[config.mk]
export PLATFORM = asap7
export DESIGN_NAME = softmax_norm
export DESIGN_NICKNAME = d
export VERILOG_FILES = /design/src/rtl/softmax_norm.sv
export SDC_FILE = /design/constraint.sdc
export NUM_CORES = 1
export LEC_CHECK = 0
export ABC_AREA = 1
export BUFFER_PORTS_ARGS = -buffer_cell BUFx2_ASAP7_75t_R
export CAP_MARGIN = 40
export CORE_ASPECT_RATIO = 0.5
export CORE_MARGIN = 1.2
export CORE_UTILIZATION = 67
export CORNER = BC
export DETAILED_ROUTE_END_ITERATION = 10
export PLACE_DENSITY_LB_ADDON = 0.12
export SLEW_MARGIN = 20
export SYNTH_ARGS = -nofsm -noshare
export SYNTH_HDL_FRONTEND = slang
export SYNTH_SLANG_ARGS = --single-unit
[constraint.sdc]
# times in ps, capacitances in fF
create_clock -name clk -period 690 [get_ports clk]
set_clock_uncertainty 5 [all_clocks]
set_input_delay 69 -clock clk [delete_from_list [all_inputs] [get_ports clk]]
set_output_delay 69 -clock clk [all_outputs]
set_load 0.5 [all_outputs]
[src/rtl/softmax_norm.sv]
// softmax_norm: buffers one row of e^x values, sums them, then divides each
// entry by the row sum with a bit-serial restoring divider and streams the
// normalized probabilities out with a valid/ready handshake.
//
// state    | meaning
// ---------+----------------------------------------------------------------
// COLLECT  | accepting ex_in into the row buffer and accumulating the sum
// DIVIDE   | computing one quotient bit per cycle for entry r_idx
// EMIT     | holding p_out/p_last/p_vld until the consumer takes the entry
module softmax_norm #(
    parameter int ROW_LEN    = 4,
    parameter int DIV_CYCLES = 9
) (
    input  logic       clk,
    input  logic       rst_n,
    input  logic [8:0] ex_in,
    input  logic       ex_vld,
    output logic       ex_rdy,
    output logic [7:0] p_out,
    output logic       p_vld,
    input  logic       p_rdy,
    output logic       p_last
);

    localparam int IDX_W = $clog2(ROW_LEN);
    localparam int SUM_W = 9 + IDX_W;
    // Partial remainder is always below 2*sum, so one extra bit suffices.
    localparam int REM_W = SUM_W + 1;
    localparam int CNT_W = $clog2(DIV_CYCLES + 1);

    localparam logic [IDX_W-1:0] LAST_IDX = IDX_W'(ROW_LEN - 1);
    localparam logic [CNT_W-1:0] LAST_IT  = CNT_W'(DIV_CYCLES - 1);

    typedef enum logic [1:0] {
        S_COLLECT = 2'd0,
        S_DIVIDE  = 2'd1,
        S_EMIT    = 2'd2
    } state_t;

    state_t                r_state;
    logic [IDX_W-1:0]      r_idx;
    logic [SUM_W-1:0]      r_sum;
    logic [CNT_W-1:0]      r_iter;
    logic [REM_W-1:0]      r_rem;
    logic [DIV_CYCLES-1:0] r_quo;
    logic [7:0]            r_p_out;
    logic                  r_p_vld;
    logic                  r_p_last;
    logic [8:0]            r_buf [ROW_LEN];

    logic [8:0]            w_ent;
    logic [REM_W-1:0]      w_rem_in;
    logic                  w_ge;
    logic [REM_W-1:0]      w_rem_sub;
    logic [REM_W-1:0]      w_rem_nxt;
    logic [DIV_CYCLES-1:0] w_quo;
    logic [7:0]            w_p;
    logic                  w_ex_xfer;

    assign ex_rdy    = (r_state == S_COLLECT);
    assign w_ex_xfer = ex_vld && ex_rdy;
    assign p_out     = r_p_out;
    assign p_vld     = r_p_vld;
    assign p_last    = r_p_last;

    // Fractional long division: the entry itself is the first partial
    // remainder (entry <= sum, so the first quotient bit has weight 256);
    // each step compares against sum, subtracts when it fits, then doubles.
    assign w_ent     = r_buf[r_idx];
    assign w_rem_in  = (r_iter == '0) ? REM_W'(w_ent) : r_rem;
    assign w_ge      = (w_rem_in >= REM_W'(r_sum));
    assign w_rem_sub = w_ge ? (w_rem_in - REM_W'(r_sum)) : w_rem_in;
    assign w_rem_nxt = w_rem_sub << 1;
    assign w_quo     = {r_quo[DIV_CYCLES-2:0], w_ge};

    // Saturate to UQ0.8; an all-zero row forces zero instead of the
    // all-ones quotient a divide by zero would produce.
    always_comb begin
        w_p = 8'd0;
        if (r_sum != '0) begin
            if (|w_quo[DIV_CYCLES-1:8]) w_p = 8'hFF;
            else                        w_p = w_quo[7:0];
        end
    end

    // Row buffer write; contents need no reset since every entry is written
    // before it is read.
    always_ff @(posedge clk) begin
        if (w_ex_xfer) r_buf[r_idx] <= ex_in;
    end

    // Control FSM with registered outputs.
    always_ff @(posedge clk or negedge rst_n) begin
        if (!rst_n) begin
            r_state  <= S_COLLECT;
            r_idx    <= '0;
            r_sum    <= '0;
            r_iter   <= '0;
            r_rem    <= '0;
            r_quo    <= '0;
            r_p_out  <= 8'd0;
            r_p_vld  <= 1'b0;
            r_p_last <= 1'b0;
        end else begin
            case (r_state)
                S_COLLECT: begin
                    if (ex_vld) begin
                        r_sum <= r_sum + SUM_W'(ex_in);
                        if (r_idx == LAST_IDX) begin
                            r_idx   <= '0;
                            r_iter  <= '0;
                            r_rem   <= '0;
                            r_state <= S_DIVIDE;
                        end else begin
                            r_idx <= r_idx + IDX_W'(1);
                        end
                    end
                end
                S_DIVIDE: begin
                    r_rem <= w_rem_nxt;
                    r_quo <= w_quo;
                    if (r_iter == LAST_IT) begin
                        r_iter   <= '0;
                        r_rem    <= '0;
                        r_p_out  <= w_p;
                        r_p_last <= (r_idx == LAST_IDX);
                        r_p_vld  <= 1'b1;
                        r_state  <= S_EMIT;
                    end else begin
                        r_iter <= r_iter + CNT_W'(1);
                    end
                end
                S_EMIT: begin
                    if (p_rdy) begin
                        r_p_vld <= 1'b0;
                        if (r_idx == LAST_IDX) begin
                            r_idx   <= '0;
                            r_sum   <= '0;
                            r_state <= S_COLLECT;
                        end else begin
                            r_idx   <= r_idx + IDX_W'(1);
                            r_state <= S_DIVIDE;
                        end
                    end
                end
                default: r_state <= S_COLLECT;
            endcase
        end
    end

endmodule

* Yosys cells after proc, flatten, opt, wreduce, memory -nomap -nowiden
Memories as Yosys holds them, arrays and structs flattened. Cells that the tools add are included.
Word-level totals: bits in registers 49, bits in writable memories 36, bits of input ports 13, output and inout bits 11, memories kept 1
Cells by class: add/sub/neg operators 4, $lt $le $gt $ge 1, equal/unequal tests 9, multiplexer cells 31, reductions and logical operators 13
Memories:
- r_buf | depth 4, bits a word 9, read ports 1, clocked after memory_dff 0, write ports 1, RTL line 49 | logic [8:0] r_buf [ROW_LEN];
Operator list (number):
- 12-bit 2-to-1 mux | 4
- 11-bit 2-to-1 mux | 4
- 12-bit one-hot mux with 2 select lines | 1
- 11-bit one-hot mux with 2 select lines | 1
- 8-bit 2-to-1 mux | 2
- 2-bit 2-to-1 mux | 7
- 12-bit by 11-bit >= comparator with 1-bit output | 1
- 4-bit 2-to-1 mux | 3
- 11-bit by 9-bit adder with 11-bit output | 1
- 11-bit nonzero test | 1
- 11-bit subtractor | 1
- 3-bit AND reduction | 3
- 2-bit != test (second input constant) | 4
- 4-bit one-hot mux with 2 select lines | 1
- 4-bit AND reduction | 2
- 2-bit one-hot mux with 3 select lines | 1
- 2-bit nonzero test | 3
- 1-bit 2-to-1 mux | 5
- 4-bit by 1-bit adder with 4-bit output (second input constant) | 1
- 2-bit equality test (second input constant) | 2
- 4-bit equality test (second input constant) | 1
- 4-bit zero test | 1
- 2-bit one-hot mux with 2 select lines | 1
- 2-bit by 1-bit adder with 2-bit output (second input constant) | 1
- other kinds (6) | 6

* Logic depth before layout (Yosys ltp)
Gate-level depths: netlist (run 1).
word-level depth 6, mapped depth 17, mapped depth without buffers 15

* Worst setup path before layout (run 1)
Ideal clock, no wire load.
kind input -> register, start point input port ex_in[1], end point register r_sum[10], data arrival time 295.7 ps, setup slack 374.4 ps, cell stages on the path 14, path through INVx1 -> FAx1 -> OA22x2 -> AO21x1 -> AND2x2 -> OA22x2 -> NAND2x1 -> AOI22x1 -> FAx1 -> INVx1 -> AND3x1 -> INVx1 -> NAND2x1 -> AND3x1
On the way: longest elaborated chain between the ends 3
Ends and longest elaborated chain:
- from (decl) | RTL line 16 | input logic [8:0] ex_in,
- 11-bit by 9-bit adder with 11-bit output | RTL line 108 | r_sum <= r_sum + SUM_W'(ex_in);
- 11-bit 2-to-1 mux | RTL line 107 | if (ex_vld) begin
- 11-bit one-hot mux with 2 select lines | RTL line 105 | case (r_state)
- to (signal assigned) | RTL line 108
- to (decl) | RTL line 42 | logic [SUM_W-1:0] r_sum;
Every way passes these cells. The select of a mux whose other input is x is not followed. A chain may end at the register's enable or synchronous reset.

* Worst setup path in the final report (run 1)
start point register r_idx[1], end point register r_rem[11]
On the way: longest elaborated chain between the ends 6, elaborated cells between the ends (all ways) 10, classes of those cells 1 x add/sub; 1 x order compare; 2 x eq/ne; 4 x mux; 1 x reduce/logical; 1 x memory
Ends and longest elaborated chain:
- from (decl) | RTL line 41 | logic [IDX_W-1:0] r_idx;
- from (signal assigned) | RTL line 115 | r_idx <= r_idx + IDX_W'(1);
- from (signal assigned) | RTL line 141 | r_idx <= r_idx + IDX_W'(1);
- memory read 4 x 9 bit
- 12-bit 2-to-1 mux | RTL line 70 | assign w_rem_in = (r_iter == '0) ? REM_W'(w_ent) : r_rem;
- 11-bit subtractor / 12-bit by 11-bit >= comparator with 1-bit output (equally long branches) | RTL line 72, 71
- 11-bit 2-to-1 mux | RTL line 72 | assign w_rem_sub = w_ge ? (w_rem_in - REM_W'(r_sum)) : w_rem_in;
- 12-bit 2-to-1 mux | RTL line 122 | if (r_iter == LAST_IT) begin
- 12-bit one-hot mux with 2 select lines | RTL line 105
- to (signal assigned) | RTL line 120 | r_rem <= w_rem_nxt;
- to (decl) | RTL line 44 | logic [REM_W-1:0] r_rem;
Parallel ways exist; a longest one is shown, timed or not.

==> metrics.txt, run 1 <==
M3 Routed Length ~780 µm; Arrival @ worst endpoint approximately 430 ps; crit-path max FO 17; Synth Instances slightly below 700; Worst Setup Start Kind register; root buf cell BUFx4; Clk pin slew, worst setup/hold paths around 21 ps; number of synthesis warnings 1; FP Rows 29; GRT Overall Usage 0.107; drt initial violations about 150; NumNets Final 750; max-slew violations 0; RSZ-0062 raised after global routing false; Critical Path RT 721 ps; flops & latches, synth 84; synthesized cell area between 80 and 90 µm²; status finished clean; CTS H-tree depth 3; DR WL/cell around 2.1 µm; CTS sink cnt 84; commonest non-fill, non-tap cells in the layout INVx1 (96), NOR2x1 (82), OAI21x1 (67), NAND2x1 (64), AO21x1 (62); Top Metal Used M5; DR WL M4 218 µm; Final period util 0.578; final setup fails 0; crit path capture type register; die extent in x 18.6 µm; Setup Crit Path Kind reg -> reg; via/cell ratio 7.53; final WL 1650 µm; setup TNS 0 ps; hold_buf cts 0; GP Congestion ~0.57; Die Y-Extent between 10 and 15 µm; synthesized area per cell 0.128 µm²; DP HPWL between 1000 and 1500 µm; share of layout cells above drive strength 1 0.169; die area around 190 µm²; Worst-Margin Slew 165 ps; IO Port Bufs 23; initial cell density of the core 0.694; worst skew pair latency 50 ps; vias post-DR roughly 6k; design area 91.9 µm²; Area Overhead vs Synth 5.03%; I/O pin total 24; number of global-route vias before repair 5,356; Setup WS post-layout 291 ps; Hold WC Path Type in -> reg; Max-Cap Viols 0; core area approximately 130 µm²; Ant. Diodes 0; M2 WL ~620 µm; post-CTS sizing 0; Final Hold Viols 0; final period demand of the worst path between 300 and 400 ps; most common cell after layout, fill and taps aside INVx1; asr flop ratio synth 0.571; fillers 677; max_slew headroom 0.484; clock tree buffer depth 2; fmax roughly 2500 MHz; DRC 0; Num CTS Buffers 9; main flop type after synthesis DFFASRHQNx1; first-pass GRT wire length ~2700 µm; largest net degree at the start of global routing 49; Post-CTS Setup Inserts 0; Distinct cells, synth 42; CTS tree done; pre-CTS setup slack just under 300 ps; Routed Antenna Nets 0; post-placement cell area between 80 and 90 µm²; final core utilization 0.729; sequential element share of the synthesized area 0.328; Pre-antenna DRT Iters 4; gr ovfl total 0
## routing by layer
metal  up-vias  track usage
M1        2254            -
M2        3306        0.267
M3         400        0.206
M4          30       0.0306
M5           0       0.0138
M6           0            0
M7           -            0
## stage by stage
step	cells	hold slack (ps)
detailed placement	780	34.6
global route	796	19.5
CTS	796	20.4
finish	796	21.2
floorplan	730	31.9
global placement	780	34.4
## kinds of logic after synthesis
family,synth area share
and+or+nand+nor,0.243
other,0.000500
DFF,0.328
buffers and inverters,0.101
adders and majority gates,0.00933
xor gates and xnor gates,0.0387
AOI/OAI and AO/OA,0.280
## registers in the layout (all words and copies together), names as in the netlist
register and flops:
r_rem 11, r_buf 36, p_last 1, r_idx 2, r_quo 8, r_sum 11
r_iter 4, r_state 2, p_out 8, p_vld 1
## Yosys cell counts, types with 4 or more instances
master	instances	area, µm²
AND2x2	9	0.787
AND3x1	9	0.787
AO21x1	62	5.42
AO22x1	9	1.18
AO32x1	6	0.700
AOI21x1	47	5.48
BUFx12f	5	1.31
BUFx2	20	1.46
BUFx6f	6	0.875
DFFASRHQNx1	48	18.2
DFFHQNx1	36	10.5
FAx1	4	0.816
INVx1	96	4.20
INVx2	6	0.350
NAND2x1	64	5.60
NAND2x2	6	0.875
NAND3x1	11	1.76
NOR2x1	82	7.17
NOR2x2	9	1.31
NOR3x1	5	0.802
OA21x2	17	1.74
OAI21x1	67	7.81
OAI22x1	9	1.31
XNOR2x2	4	0.642
XOR2x2	16	2.57
## worst paths after layout
path | cells past startpoint | endpoint | from | slack [ps]
max in group asynchronous | 1 | r_idx[0]$_DFFE_PN0P_ | rst_n | 606
worst max-delay path | 14 | r_rem[11]$_DFFE_PN0P_ | r_idx[1]$_DFFE_PN0P_ | 291
worst min register to register | 1 | r_quo[5]$_DFFE_PN0P_ | r_quo[4]$_DFFE_PN0P_ | 34
min in group asynchronous | 1 | p_out[1]$_DFFE_PN0P_ | rst_n | 44
worst min-delay path | 2 | r_state[1]$_DFFE_PN0P_ | p_rdy | 21
worst max register to register | 14 | r_rem[11]$_DFFE_PN0P_ | r_idx[1]$_DFFE_PN0P_ | 291
## worst max-delay path, cell delays in order (launching register included)
cell and delay, ps:
DFFASRHQNx1 110, INVx4 42, AOI21x1 20, NOR2x1 17, OAI21x1 22, INVx1 14
FAx1 32, INVx1 14, AOI21x1 12, AOI21x1 9, NOR3x1 15, NOR2x2 27
AOI21x1 17, OAI21x1 11, NAND2x1 9
## cell type report
type / instances / area (µm²) / area share
multi-input combinational: 458 / 50.0 / 0.544
sequential: 84 / 28.7 / 0.312
inverter: 108 / 5.06 / 0.0551
clock buffer: 14 / 2.42 / 0.0263
tie: 48 / 2.10 / 0.0228
timing repair buffer: 24 / 1.76 / 0.0192
tap: 58 / 1.69 / 0.0184
clock inverter: 2 / 0.204 / 0.00222
Power of run 1 is not shown: default switching activity piles up to over one toggle a cycle in this logic, so the estimate is an artifact.
==> inputs of run 2 (changes only) <==
--- a/config.mk
+++ b/config.mk
@@ -10,7 +10,7 @@
 export CAP_MARGIN = 40
 export CORE_ASPECT_RATIO = 0.5
 export CORE_MARGIN = 1.2
-export CORE_UTILIZATION = 67
+export CORE_UTILIZATION = 63
 export CORNER = BC
 export DETAILED_ROUTE_END_ITERATION = 10
 export PLACE_DENSITY_LB_ADDON = 0.12
==> constraint.sdc (replaced) <==
# times in ps, capacitances in fF
create_clock -name clk -period 420 [get_ports clk]
set_clock_uncertainty 5 [all_clocks]
set_input_delay 42 -clock clk [delete_from_list [all_inputs] [get_ports clk]]
set_output_delay 42 -clock clk [all_outputs]
set_load 0.5 [all_outputs]
==> metrics.txt, run 2 (synthesized netlist as in run 1, its figures left out) <==
Ant. Diodes 0; die area roughly 200 µm²; Worst Setup Start Kind register; number of flip-flops in the largest register 36; Critical Path RT roughly 450 ps; R2R cell count 15; Arrival @ worst endpoint between 300 and 400 ps; fmax approximately 2800 MHz; M2 WL between 600 and 700 µm; crit-path max FO 14; drt initial violations around 150; max-slew violations 0; Regs by FF count r_buf: 36 flops, r_rem: 11 flops, r_sum: 11 flops; IO Port Bufs 23; r2r setup slk around 59 ps; worst r2r src r_iter[3]$_DFFE_PN0P_; largest net degree at the start of global routing slightly below 50; fillers between 700 and 800; Max-Cap Viols 0; design area just over 90 µm²; final core utilization 0.686; worst skew pair latency between 50 and 60 ps; Routed Antenna Nets 0; setup TNS 0 ps; commonest non-fill, non-tap cells in the layout INVx1 (96), NOR2x1 (82), OAI21x1 (67), NAND2x1 (64), AO21x1 (62); Hold WC Path Type in -> reg; final period demand of the worst path about 360 ps; Clk pin slew, worst setup/hold paths ~21 ps; post-CTS sizing 0; CTS sink cnt 84; Setup Crit Path Kind reg -> reg; Final Hold Viols 0; Num CTS Buffers 9; Final period util 0.860; gr ovfl total 0; post-placement cell area slightly below 90 µm²; Pre-antenna DRT Iters 2; final setup fails 0; FP Rows 30; Hold WS around 4.6 ps; share of layout cells above drive strength 1 0.172; worst path cell trace AND2x4 > NAND2x2 > INVx6 > OAI21x1 > NAND2x1 > INVx1 > FAx1 > INVx1 > AOI21x1 > AOI21x1 > NOR3x1 > NOR2x2 > AOI21x1 > OAI21x1 > NAND2x1; GP Congestion slightly below 0.6; Reg-to-Reg End r_rem[11]$_DFFE_PN0P_; die extent in x between 15 and 20 µm; Hold Path Depth 3; most common cell after layout, fill and taps aside INVx1; Slowest cell on crit path DFFASRHQNx1; number of global-route vias before repair around 5.3k; Worst-Margin Slew between 150 and 200 ps; max_slew headroom 0.462; status finished clean; DRC 0; Critical Path Most Common Cell AOI21x1; GRT Overall Usage 0.104; core area approximately 130 µm²; DR WL/cell 2.09 µm; max incr delay on CP about 55 ps; NumNets Final between 700 and 800; first-pass GRT wire length 2660 µm; CTS tree done; crit path capture type register; CTS H-tree depth 3; RSZ-0062 raised after global routing false; DR WL M4 ~200 µm; Largest Register r_buf; via/cell ratio about 7.4; Area Overhead vs Synth 5.28%; root buf cell BUFx4; M3 Routed Length 776 µm; vias post-DR between 5k and 6k; clock tree buffer depth 2; Worst Min Path Start p_rdy; final WL about 1700 µm; initial cell density of the core 0.651; Die Y-Extent 10.7 µm; I/O pin total 24; Worst Hold End r_state[1]$_DFFE_PN0P_; DP HPWL about 1300 µm
run 2: cell count changes in the layout (fill, tap and decap cells not counted):
cell	delta
BUFx3	+1
BUFx2	+1
run 2: how the worst max path moves through the flow:
stage,end,slack [ps],startpoint,cells after the start
after floorplan,r_rem[8]$_DFFE_PN0P_,108,r_iter[3]$_DFFE_PN0P_,16
after global placement,r_rem[11]$_DFFE_PN0P_,75,r_iter[3]$_DFFE_PN0P_,15
after detailed placement,r_rem[11]$_DFFE_PN0P_,67,r_iter[3]$_DFFE_PN0P_,15
after CTS,r_rem[11]$_DFFE_PN0P_,64,r_iter[3]$_DFFE_PN0P_,15
after global routing,r_rem[11]$_DFFE_PN0P_,46,r_iter[3]$_DFFE_PN0P_,15
final,r_rem[11]$_DFFE_PN0P_,59,r_iter[3]$_DFFE_PN0P_,15
run 2: what timing repair did:
| action | CTS | global route |
|---|---|---|
| hold endpoints to repair | 1 | 0 |
| hold buffers | 1 | 0 |
| setup buffers | 0 | 0 |
run 2: layout make-up:
| class | count | area, µm² | share of cell area |
|---|---|---|---|
| inverter | 108 | 5.06 | 0.0549 |
| timing repair buffer | 26 | 1.92 | 0.0209 |
| tie | 48 | 2.10 | 0.0228 |
| multi-input combinational | 458 | 50.0 | 0.542 |
| clock inverter | 2 | 0.204 | 0.00222 |
| tap | 60 | 1.75 | 0.0190 |
| sequential | 84 | 28.7 | 0.312 |
| clock buffer | 14 | 2.42 | 0.0263 |
run 2: through the flow:
| step | setup WS, ps | cells |
|---|---|---|
| after detailed placement | 67.4 | 783 |
| after CTS | 64.0 | 800 |
| final | 58.7 | 800 |
| after floorplan | 108 | 730 |
| after global routing | 46.3 | 800 |
| after global placement | 75.2 | 783 |
run 2: metal layers:
layer  vias up  track usage  share of wire
M1        2259            -              -
M2        3289        0.255           0.40
M3         341        0.199           0.46
M4          29       0.0328           0.12
M5           0       0.0172          0.013
M6           0            0              0
M7           -            0              0
run 2: worst max-delay path, delay by kind of cell (launching register included):
| kind | cells | cell delay, ps |
|---|---|---|
| compound gates | 5 | 66 |
| fa+ha+maj | 1 | 34 |
| buf+inv | 3 | 58 |
| flops | 1 | 55 |
| simple gates | 6 | 118 |
Power of run 2 is left out for the same reason.
==> inputs of run 3 (changes only) <==
--- a/config.mk
+++ b/config.mk
@@ -13,7 +13,7 @@
 export CORE_UTILIZATION = 63
 export CORNER = BC
 export DETAILED_ROUTE_END_ITERATION = 10
-export PLACE_DENSITY_LB_ADDON = 0.12
+export PLACE_DENSITY = 0.82
 export SLEW_MARGIN = 20
 export SYNTH_ARGS = -nofsm -noshare
 export SYNTH_HDL_FRONTEND = slang
==> metrics.txt, run 3 (synthesized netlist as in run 1, its figures left out) <==
FP Rows 30; Num CTS Buffers 9; final WL 1620 µm; NumNets Final 753; CTS sink cnt 84; setup TNS 0 ps; share of layout cells above drive strength 1 0.172; I/O pin total 24; Largest Register r_buf; Max-Cap Viols 0; Post-CTS Setup Inserts 0; max-slew violations 0; Arrival @ worst endpoint roughly 400 ps; final core utilization 0.684; most common cell after layout, fill and taps aside INVx1; DR WL M4 about 200 µm; Worst-Margin Slew around 160 ps; worst skew pair latency 50 ps; M3 Routed Length approximately 760 µm; fillers 683; RSZ-0062 raised after global routing false; final setup fails 0; first-pass GRT wire length between 2000 and 3000 µm; GP Congestion slightly below 0.6; vias post-DR roughly 5.9k; hold_buf cts 1; Setup Crit Path Kind reg -> reg; core area approximately 130 µm²; number of flip-flops in the largest register 36; IO Port Bufs 23; crit-path max FO 14; CTS H-tree depth 3; DP HPWL 1260 µm; DRC 0; Area Overhead vs Synth 5.05%; Regs by FF count r_buf: 36 flops, r_rem: 11 flops, r_sum: 11 flops; Worst Setup Start Kind register; multi-input logic area ~50 µm²; DR WL/cell between 2 and 2.5 µm; Routed Antenna Nets 0; initial cell density of the core 0.651; M2 WL 633 µm; die area between 200 and 250 µm²; Hold WC Path Type in -> reg; Final period util 0.857; final period demand of the worst path about 360 ps; CTS tree done; post-CTS sizing 0; via/cell ratio around 7.3; Hold WS 5.28 ps; commonest non-fill, non-tap cells in the layout INVx1 (96), NOR2x1 (82), OAI21x1 (67), NAND2x1 (64), AO21x1 (62); die extent in x 19.1 µm; Die Y-Extent around 11 µm; Ant. Diodes 0; root buf cell BUFx4; Seq. cell area roughly 29 µm²; crit path capture type register; status finished clean; Final Hold Viols 0; max_slew headroom 0.485; fmax between 2000 and 3000 MHz; clock tree buffer depth 2; largest net degree at the start of global routing between 40 and 50; drt initial violations 125; number of global-route vias before repair ~5.2k; Clk pin slew, worst setup/hold paths approximately 21 ps; Pre-antenna DRT Iters 4; GRT Overall Usage 0.101; Top Metal Used M5; gr ovfl total 0; Critical Path RT roughly 450 ps
[run 3: layout make-up]
| class | count | share of cell area |
|---|---|---|
| inverter | 108 | 0.0551 |
| clock inverter | 4 | 0.00587 |
| multi-input combinational | 458 | 0.544 |
| sequential | 84 | 0.312 |
| timing repair buffer | 27 | 0.0219 |
| tie | 48 | 0.0228 |
| clock buffer | 11 | 0.0195 |
| tap | 60 | 0.0190 |
[run 3: final timing paths]
path,slack [ps],to,cells past startpoint,from
worst max register to register,60,r_rem[11]$_DFFE_PN0P_,15,r_iter[3]$_DFFE_PN0P_
min in group asynchronous,12,p_out[7]$_DFFE_PN0P_,1,rst_n
max in group asynchronous,359,r_sum[1]$_DFFE_PN0P_,1,rst_n
worst min-delay path,5,r_state[1]$_DFFE_PN0P_,3,p_rdy
worst min register to register,32,r_quo[3]$_DFFE_PN0P_,1,r_quo[2]$_DFFE_PN0P_
worst max-delay path,60,r_rem[11]$_DFFE_PN0P_,15,r_iter[3]$_DFFE_PN0P_
[run 3: layer usage]
layer	GRT usage	vias up
M1	-	2260
M4	0.0286	35
M7	0	-
M3	0.193	329
M5	0.0176	0
M6	0	0
M2	0.255	3227
[run 3: through the flow]
| step | setup slack, ps | cells | instance area [µm²] |
|---|---|---|---|
| final | 60.2 | 800 | 91.9 |
| after detailed placement | 68.4 | 784 | 89.5 |
| after global routing | 46.5 | 800 | 91.9 |
| after global placement | 75.6 | 784 | 89.5 |
| after CTS | 65.2 | 800 | 91.9 |
| after floorplan | 108 | 730 | 89.5 |
[run 3: critical path, stage by stage (launching register included)]
cell         delay [ps]
DFFASRHQNx1          55
AND2x4               22
NAND2x2              22
INVx6                27
OAI21x1              15
NAND2x1              24
INVx1                16
FAx1                 34
INVx1                14
AOI21x1              12
AOI21x1              10
NOR3x1               15
NOR2x2               26
AOI21x1              17
OAI21x1              11
NAND2x1               9
Power of run 3 is left out for the same reason.
